[src/rtl/mux_n_stream.sv]
// Purpose: N:1 stream multiplexer. Sel picks one input channel. Accepted words leave through a registered
//          valid/ready stage with a 2-entry skid buffer, and each word is tagged with the index of its source channel.
// Latency: 1 cycle from accept to o_OutValid when the stage is empty. Full throughput when o_OutReady stays high.
// Backpressure: once both entries hold a word, every o_InReady bit drops. o_MuxOut/o_MuxSrc hold stable while stalled.
// Ports:
//   i_Clock, i_Reset              rising-edge clock, synchronous active-high reset
//   i_MuxIn, i_InValid, o_InReady packed channel data (channel k at [k*NrOfBits +: NrOfBits]) and per-channel handshake
//   i_Sel                         channel select, sampled every cycle
//   o_MuxOut, o_MuxSrc            registered output word and the channel index it came from
//   o_OutValid, i_OutReady        output handshake
//   o_SelErr                      registered flag: i_Sel was out of range in the previous cycle
module mux_n_stream #(
  parameter int NrOfBits   = 32,
  parameter int NrOfInputs = 4,
  parameter int SelBits    = 2
) (
  input  logic                            i_Clock,
  input  logic                            i_Reset,
  input  logic [NrOfInputs*NrOfBits-1:0]  i_MuxIn,
  input  logic [NrOfInputs-1:0]           i_InValid,
  output logic [NrOfInputs-1:0]           o_InReady,
  input  logic [SelBits-1:0]              i_Sel,
  output logic [NrOfBits-1:0]             o_MuxOut,
  output logic [SelBits-1:0]              o_MuxSrc,
  output logic                            o_OutValid,
  input  logic                            i_OutReady,
  output logic                            o_SelErr
);

  typedef enum logic [1:0] {
    EMPTY = 2'd0,
    ONE   = 2'd1,
    FULL  = 2'd2
  } state_t;

  state_t                r_state;
  logic [NrOfBits-1:0]   r_main_dat;
  logic [SelBits-1:0]    r_main_src;
  logic [NrOfBits-1:0]   r_skid_dat;
  logic [SelBits-1:0]    r_skid_src;
  logic                  r_out_vld;
  logic                  r_sel_err;

  logic [31:0]           w_sel_ext;
  logic                  w_sel_ok;
  logic                  w_sel_vld;
  logic [NrOfBits-1:0]   w_sel_dat;
  logic                  w_accept;
  logic                  w_out_xfer;

  // Widen Sel before comparing it, so that NrOfInputs == 2**SelBits cannot overflow the comparison.
  assign w_sel_ext = 32'(i_Sel);
  assign w_sel_ok  = (w_sel_ext < 32'(NrOfInputs));

  // At most one channel can match Sel. An out-of-range Sel matches no channel, which leaves every ready low.
  // Ready is built only from Sel and the state, never from valid.
  always_comb begin
    o_InReady = '0;
    w_sel_vld = 1'b0;
    w_sel_dat = '0;
    for (int k = 0; k < NrOfInputs; k++) begin
      if (w_sel_ext == 32'(k)) begin
        o_InReady[k] = (r_state != FULL);
        w_sel_vld    = i_InValid[k];
        w_sel_dat    = i_MuxIn[k*NrOfBits +: NrOfBits];
      end
    end
  end

  assign w_accept   = w_sel_ok && w_sel_vld && (r_state != FULL);
  assign w_out_xfer = r_out_vld && i_OutReady;

  always_ff @(posedge i_Clock) begin
    if (i_Reset) begin
      r_state    <= EMPTY;
      r_main_dat <= '0;
      r_main_src <= '0;
      r_skid_dat <= '0;
      r_skid_src <= '0;
      r_out_vld  <= 1'b0;
      r_sel_err  <= 1'b0;
    end else begin
      r_sel_err <= !w_sel_ok;
      case (r_state)
        EMPTY: begin
          if (w_accept) begin
            r_main_dat <= w_sel_dat;
            r_main_src <= i_Sel;
            r_out_vld  <= 1'b1;
            r_state    <= ONE;
          end
        end
        ONE: begin
          if (w_accept && w_out_xfer) begin
            r_main_dat <= w_sel_dat;
            r_main_src <= i_Sel;
          end else if (w_accept) begin
            // The consumer is stalled, so the new word parks in the skid entry behind the held main word.
            r_skid_dat <= w_sel_dat;
            r_skid_src <= i_Sel;
            r_state    <= FULL;
          end else if (w_out_xfer) begin
            r_out_vld <= 1'b0;
            r_state   <= EMPTY;
          end
        end
        FULL: begin
          if (w_out_xfer) begin
            r_main_dat <= r_skid_dat;
            r_main_src <= r_skid_src;
            r_state    <= ONE;
          end
        end
        default: begin
          r_out_vld <= 1'b0;
          r_state   <= EMPTY;
        end
      endcase
    end
  end

  assign o_MuxOut   = r_main_dat;
  assign o_MuxSrc   = r_main_src;
  assign o_OutValid = r_out_vld;
  assign o_SelErr   = r_sel_err;

endmodule
[config.mk]
export PLATFORM = asap7
export DESIGN_NAME = mux_n_stream
export DESIGN_NICKNAME = d
export VERILOG_FILES = /design/src/rtl/mux_n_stream.sv
export SDC_FILE = /design/constraint.sdc
export NUM_CORES = 1
export LEC_CHECK = 0
export ABC_CLOCK_PERIOD_IN_PS = 480
export CAP_MARGIN = 20
export CORE_MARGIN = 3
export CORE_UTILIZATION = 60
export CORNER = TC
export DETAILED_ROUTE_END_ITERATION = 16
export DONT_BUFFER_PORTS = 1
export GPL_ROUTABILITY_DRIVEN = 0
export PLACE_DENSITY = 0.89
export SLEW_MARGIN = 20
export SYNTH_ARGS = -nofsm -noshare
export SYNTH_HDL_FRONTEND = slang
export SYNTH_SLANG_ARGS = --single-unit
[constraint.sdc]
# times in ps, capacitances in fF
create_clock -name i_Clock -period 480 [get_ports i_Clock]
set_input_delay 96 -clock i_Clock [delete_from_list [all_inputs] [get_ports i_Clock]]
set_output_delay 96 -clock i_Clock [all_outputs]
set_load 2 [all_outputs]
==> results.txt, run 1 <==
The number of cells on the worst reg-to-reg path came out at 5. Clock skew on the completed layout was measured at about 3.5 ps. Of all cell types, the one taking the most synthesized area is DFFHQNx1_ASAP7_75t_R. The leakage power is 63.4 nW. The top cell type's share of synthesized area is 25.8%.

The TritonCTS clock tree is built. Fill cells in the final layout number 616. The starting density of the core is 63.1%. around 180 I/O pins were placed. The routing usage on M3 is between 10% and 20%. The areal power density over the cells came out at 7030 mW/mm^2. The fraction of power spent switching nets is between 30 and 40%. The global-route wire length before repair is between 3000 and 4000 um.

Buffers inserted during clock tree synthesis total 9. The switching power summed over all nets came out at around 0.17 mW. The synthesized instance count came out at 678. The max-slew violation count is 0. In this run the most critical hold path is launched from r_skid_dat[1]. The critical register-to-register path endpoint is r_skid_dat[11]. The measured slew at the worst slew-check pin is 253 ps. The total chip power came out at 0.565 mW. The detailed router placed around 6300 vias in this run. The routed via count divided by cell count came out at 8.88. Sorting the synthesized cells by area gives the leading types as DFFHQNx1_ASAP7_75t_R 26%, OA211x2_ASAP7_75t_R 10%, AO21x1_ASAP7_75t_R 7.7%.

Gates resized during post-CTS repair numbered 0. The endpoint type of the worst setup path is an output port. The clock network accounts for 30.8% of the total power. The register-to-register setup slack is 101 ps. The net count after synthesis is 815.

The clock transition time at the flip-flop clock pins of the worst setup and hold paths is ~25 ps. The number of sinks on the clock net is 71. The deepest level of the CTS H-tree is 3. The sum of overflow across all layers after global routing came out at 0. The tightest slew margin relative to the limit came out at 21.0%. After clock tree synthesis, the setup repair step added 0 buffers. The placed wire-length estimate is 1670 um. The fraction of final layout cells with drive strength greater than 1 came out at 31.0%. The flow ran to the end, and the final reports show no timing, DRC or antenna violations. The relative contribution of sequential cells to total power came out at 40.2%. The area growth from synthesis to layout is 0.0182%. The area enclosed by the die boundary came out at 309 sq um. The netlist uses 26 different library cells.

The number of hold-repair buffers added at the cts stage is 0. The internal power consumption is between 0.3 and 0.4 mW. Data on the critical path arrives at its endpoint at 319 ps. The average wire length per cell after detail routing is 3.09 um. The number of remaining DRC errors came out at 0. The post-synthesis average cell area came out at about 0.12 sq um. The largest buffer count on any clock path came out at 2. After synthesis the netlist holds a flip-flop and latch count of 71. The tree is rooted in a BUFx4_ASAP7_75t_R. The hold path depth is 1. Data on the critical path is required at its endpoint by 384 ps.

From bottom edge to top edge, the die measures 17.6 um. The delay of the slowest critical-path stage is 112 ps. The startpoint of the lowest-slack register-to-register path is r_state[1].

For hold timing, the worst endpoint is r_skid_dat[1]. The final net count came out at 764. The sum of routed wire length over all layers came out at about 2200 um. The register area share after synthesis came out at between 20 and 30%. Setup total negative slack on the finished layout was measured at 0 ps.

The number of DRC markers after the initial detailed-route iteration is approximately 360. The placement row count came out at 41. The number of antenna diodes in the final layout is 0. Walking the worst path, the cells encountered are OA21x2 > BUFx6f > AND2x2. The global-route usage over all layers came out at 8.25%. Global routing consumed, on the M4 layer, 5.77% of the routing resources.

The min-delay analysis places its worst path in the category register to register. The number of failing hold endpoints at the final stage came out at 0. The first-pass iteration count of the detailed router came out at 4.

The count of nets left with antenna violations once routing finished came out at 0. The critical path start-end classification is register to output port. The count of synthesis-stage warnings from yosys came out at 1. The M2 usage came out at 16.7%.

The max-cap check violation count came out at 0. The maximum fanout count along the critical path came out at 18. The peak ir drop on the vdd network came out at 0.00218 V.

Setup repair after global routing left no endpoint under its margin. The netlist area before placement is about 80 sq um. The maximum number of pins on one net before global-route repair came out at 130. The worst setup path is launched from a register. The floorplan core area came out at 127 sq um. The library cells used most frequently in the layout, excluding fill and tap cells, are 71 x AO21x1_ASAP7_75t_R, 71 x DFFHQNx1_ASAP7_75t_R, 70 x INVx1_ASAP7_75t_R. The layer flagged by global routing as most heavily used is M2. The worst-path cell with the longest stage delay is DFFHQNx1_ASAP7_75t_R. The part of the total power dissipated in combinational logic is 29.0%. The maximum achievable frequency came out at 2.41 GHz. The number of endpoints failing setup at the final stage came out at 0. The number of global-route vias before repair came out at 5733. The later pin in the worst-skew pair is clocked with a latency of 63 ps. The post-route fraction of the period consumed by the critical path is 86.4%. For the finished layout, the period the worst path requires is roughly 410 ps. The width of the die is 17.6 um. Port buffering added 0 buffers.
layer usage:
metal	wire, um	share of wire [%]	vias up
M4	428	19	152
M3	828	38	609
M1	-	-	2346
M7	0	0	-
M6	0	0	2
M5	274	12	4
M2	676	31	3228
synth_stat cells, drive strengths merged:
library cell	number
AO22	2
AND3	2
AO222	27
AO21	71
AOI211	35
OAI21	7
TIELO	1
BUF	73
AND4	34
AO32	1
AOI22	1
NAND2	35
OR3	7
AND2	36
AOI21	32
OA211	69
INV	73
DFFHQN	71
NOR2	61
AO221	6
OR2	5
OA21	29
layout make-up:
class / count / area, sq um / area share, %
flip-flops and latches: 71 / 20.7 / 25.8
clock inverters: 1 / 0.0729 / 0.0908
repair buffers: 11 / 1.02 / 1.27
tie cells: 1 / 0.0437 / 0.0545
clock buffers: 15 / 2.58 / 3.21
inverters: 73 / 3.24 / 4.03
well taps: 82 / 2.39 / 2.98
multi-input cells: 460 / 50.3 / 62.6
cells by family after synthesis:
family	after synthesis	synth area share [%]
other	1	0.0545
AO/OA/AOI/OAI	280	42.4
buffers and inverters	146	11.6
flip-flops	71	25.8
AND/OR/NAND/NOR	180	20.2
power groups by stage:
stage                     registers (mW)  clock network [mW]  logic [mW]
final                              0.227               0.174       0.164
after detailed placement           0.234                   0       0.162
after global placement             0.234                   0       0.161
after global routing               0.228               0.178       0.171
after CTS                          0.227               0.173       0.163
after floorplan                    0.232                   0       0.167
registers in the layout, summed over array words and instances, names as in the netlist:
signal / cells
r_state: 2
r_skid_src: 2
o_OutValid: 1
o_MuxOut: 32
r_skid_dat: 32
o_MuxSrc: 2
how the worst max path moves through the flow:
| stage | startpoint | endpoint | slack (ps) | depth (start not counted) |
|---|---|---|---|---|
| 2_1_floorplan | i_Sel[0] | o_InReady[1] | 178 | 4 |
| 3_3_place_gp | i_Sel[0] | r_skid_dat[21] | 114 | 6 |
| 3_5_place_dp | i_Sel[0] | r_skid_dat[25] | 106 | 6 |
| 4_1_cts | r_state[1] | o_InReady[1] | 69 | 3 |
| 5_1_grt | r_state[1] | o_InReady[1] | 56 | 3 |
| 6_report | r_state[1] | o_InReady[1] | 65 | 3 |
worst max-delay path, delay by kind of cell, from the launching register on:
kind                   cells  cell delay, ps
DFF                        1             112
AOI/OAI and AO/OA          1              70
buffers and inverters      1              37
and+or+nand+nor            1              29
metrics by stage:
step / std cells / setup slack, ps / hold slack, ps / area, sq um / util, %
2_1_floorplan: 678 / 178 / 56.2 / 80.3 / -
3_3_place_gp: 698 / 114 / 57.8 / 77.7 / 61.0
3_5_place_dp: 698 / 106 / 58.1 / 77.7 / 61.0
4_1_cts: 714 / 69.3 / 43.4 / 80.3 / 63.1
5_1_grt: 714 / 56.0 / 41.3 / 80.3 / 63.1
6_report: 714 / 65.2 / 58.6 / 80.3 / 63.1
Note: power is estimated with default switching activity, not from simulation.
==> inputs of run 2 (changes only) <==
- ABC_AREA: unset -> 0
- PLACE_DENSITY: 0.89 -> unset
- PLACE_DENSITY_LB_ADDON: unset -> 0.15
==> run 2 against run 1 <==
  * Die area stayed put
  * Sequential power hardly changed
  * Critical path depth is 1 higher
  * Clock skew is 0.11 ps higher
  * Combinational power hardly changed
  * Flip-flop and latch count stayed put
  * Largest power group unchanged
==> results.txt, run 2 (synthesized netlist as in run 1, its figures left out) <==
The measured slew at the worst slew-check pin came out at 147 ps (was 253 ps). The global-route wire length before repair came out at 3190 um (was 3210 um). The number of failing hold endpoints at the final stage is 0 (unchanged).

The post-cts gate resize count is 0 (unchanged). The kind of start point of the critical path was a register (unchanged). The final period demand of the worst path is 410 ps (was 415 ps). The critical path start-end classification is register to output port (unchanged). The total chip power came out at 0.529 mW (was 0.565 mW). The peak ir drop on the vdd network came to 0.00201 V (was 0.00218 V). The number of hold-repair buffers added at the cts stage is 0 (unchanged).

The area enclosed by the die boundary was 309 sq um (unchanged). The post-detailed-route count of antenna-violating nets came out at 0 (unchanged). The routed via count divided by cell count came out at 8.91 (was 8.88). The width of the die is 17.6 um (unchanged).

The first-pass iteration count of the detailed router is 4 (unchanged). The sum of overflow across all layers after global routing came out at 0 (unchanged). The floorplan core area came out at 127 sq um (unchanged). The largest buffer count on any clock path came out at 2 (unchanged). The number of cells on the worst reg-to-reg path is 6 (was 5). The placed wire-length estimate came out at 1650 um (was 1670 um). The number of vias after detailed routing came out at 6368 (was 6341). The total CTS buffers is 9 (unchanged). The number of DRC markers after the initial detailed-route iteration was 241 (was 361).

The endpoint type of the worst setup path is an output port (unchanged). The areal power density over the cells came out at 6630 mW/mm^2 (was 7030 mW/mm^2). The number of setup buffers added after CTS came out at 0 (unchanged). The clock latency of the later-clocked register in the worst-skew pair came to 64 ps (was 63 ps). The worst-path cell with the longest stage delay is DFFHQNx1_ASAP7_75t_R (unchanged). Most frequent cells in the layout: 71 x AO21x1_ASAP7_75t_R, 71 x DFFHQNx1_ASAP7_75t_R, 70 x INVx1_ASAP7_75t_R (unchanged).

The post-route fraction of the period consumed by the critical path is 85.5% (was 86.4%). The clock transition time at the flip-flop clock pins of the worst setup and hold paths came out at 23 ps (was 25 ps). The max-cap check violation count came out at 0 (unchanged).

The worst clock skew was 3.57 ps (was 3.46 ps). The total cell area at the placement stage came out at 77.8 sq um (was 77.7 sq um). The delay of the slowest critical-path stage is 77 ps (was 112 ps). The cell depth of the worst setup path came out at 4 (was 3). The maximum achievable frequency came to 2.44 GHz (was 2.41 GHz).

The relative contribution of sequential cells to total power was 42.7% (was 40.2%). The number of remaining DRC errors is 0 (unchanged). The max-slew violation count was 0 (unchanged). The fraction of final layout cells with drive strength greater than 1 is 31.1% (was 31.0%). The maximum fanout count along the critical path came out at 19 (was 18). The number of sinks on the clock net is 71 (unchanged).

The number of endpoints failing setup at the final stage came out at 0 (unchanged). The number of I/O port buffers came out at 0 (unchanged). The signal arrival time at the worst endpoint is 314 ps (was 319 ps). The global-route usage over all layers came out at 8.26% (was 8.25%). The family with the most delay on the worst path is buffers and inverters (was flip-flops).

The area growth from synthesis to layout came out at -0.599% (was 0.0182%). The leakage power came to 62.8 nW (was 63.4 nW). The final setup slack of the worst path was 69.6 ps (was 65.2 ps). The number of global-route vias before repair is 5716 (was 5733). The final setup TNS is 0 ps (unchanged).

The buffer type at the clock tree root is BUFx4_ASAP7_75t_R (unchanged). The final net count came out at 766 (was 764). The area of all placed cells without fillers is 79.8 sq um (was 80.3 sq um).

The height of the die came out at 17.6 um (unchanged). The internal power consumption is 0.360 mW (was 0.392 mW). The switching power summed over all nets is 0.169 mW (was 0.173 mW).

Cell Chain, Critical Path: INVx2 > OA21x2 > BUFx3 > AND2x2 (was OA21x2 > BUFx6f > AND2x2). Run status: finished clean (unchanged). The hold path depth is 1 (unchanged). The required time of the critical path is 384 ps (about the same). Setup repair after global routing missed its margin: no (unchanged).

The TritonCTS clock tree is built (unchanged). The clock share of power came out at 26.2% (was 30.8%). The tightest slew margin relative to the limit is 54.1% (was 21.0%). The average wire length per cell after detail routing came out at 3.09 um (about the same).

The sum of routed wire length over all layers came to 2210 um (unchanged). The placement row count came out at 41 (unchanged). The number of primary I/O pins came out at 177 (unchanged).

The maximum number of pins on one net before global-route repair came out at 130 (unchanged). The total inserted antenna cells is 0 (unchanged). The worst hold-check path type is input pin to register (was register to register). The part of the total power dissipated in combinational logic came out at 31.1% (was 29.0%). The starting density of the core is 63.1% (unchanged). The pre-CTS worst setup slack is 126 ps (was 106 ps).

The critical path buffer and inverter count came to 2 (was 1). The deepest level of the CTS H-tree is 3 (unchanged). The fraction of power spent switching nets is 31.9% (was 30.6%).
## run 2: metrics by stage
step	util (%)	hold WS, ps	std cells
floorplan	-	56.2	678
global placement	61.1	57.8	700
detailed placement	61.1	57.9	700
CTS	62.7	36.5	715
global route	62.7	37.2	715
finish	62.7	45.4	715
## run 2: routing by layer
layer | global-route usage, % | wire, um | part of all wire (%) | up-vias
M5 | 6.33 | 262 | 12 | 4
M1 | - | - | - | 2349
M6 | 0.0195 | 0 | 0 | 2
M3 | 12.1 | 814 | 37 | 532
M2 | 16.7 | 713 | 32 | 3352
M7 | 0.241 | 7 | 0.32 | -
M4 | 6.44 | 409 | 19 | 129
## run 2: path summary, 6_finish.rpt
kind / from / endpoint / slack, ps
max: r_state[0] / o_InReady[1] / 70
min reg2reg: r_skid_dat[28] / r_skid_dat[28] / 58
max reg2reg: r_state[0] / o_OutValid / 119
min: i_Reset / r_skid_dat[3] / 45
## run 2: power by group through the flow
stage / combinational (mW) / sequential (mW) / clock [mW]
floorplan: 0.167 / 0.232 / 0
global placement: 0.163 / 0.233 / 0
detailed placement: 0.164 / 0.233 / 0
CTS: 0.165 / 0.226 / 0.139
global route: 0.173 / 0.227 / 0.145
finish: 0.164 / 0.226 / 0.139
## run 2: cell type report
cell class                 instances  area, sq um
timing repair buffer              13         1.20
tap                               82         2.39
sequential                        71         20.7
clock buffer                      14         1.91
tie                                1       0.0437
inverter                          73         3.24
fill                             720         47.5
multi-input combinational        460         50.3
clock inverter                     1       0.0729
## run 2: worst reg2reg max path: stages, from the launching register on
cell                  delay [ps]
DFFHQNx1_ASAP7_75t_R          77
INVx2_ASAP7_75t_R             35
OA21x2_ASAP7_75t_R            54
AO22x1_ASAP7_75t_R            80
BUFx6f_ASAP7_75t_R            47
OA211x2_ASAP7_75t_R           35
AO22x1_ASAP7_75t_R            23
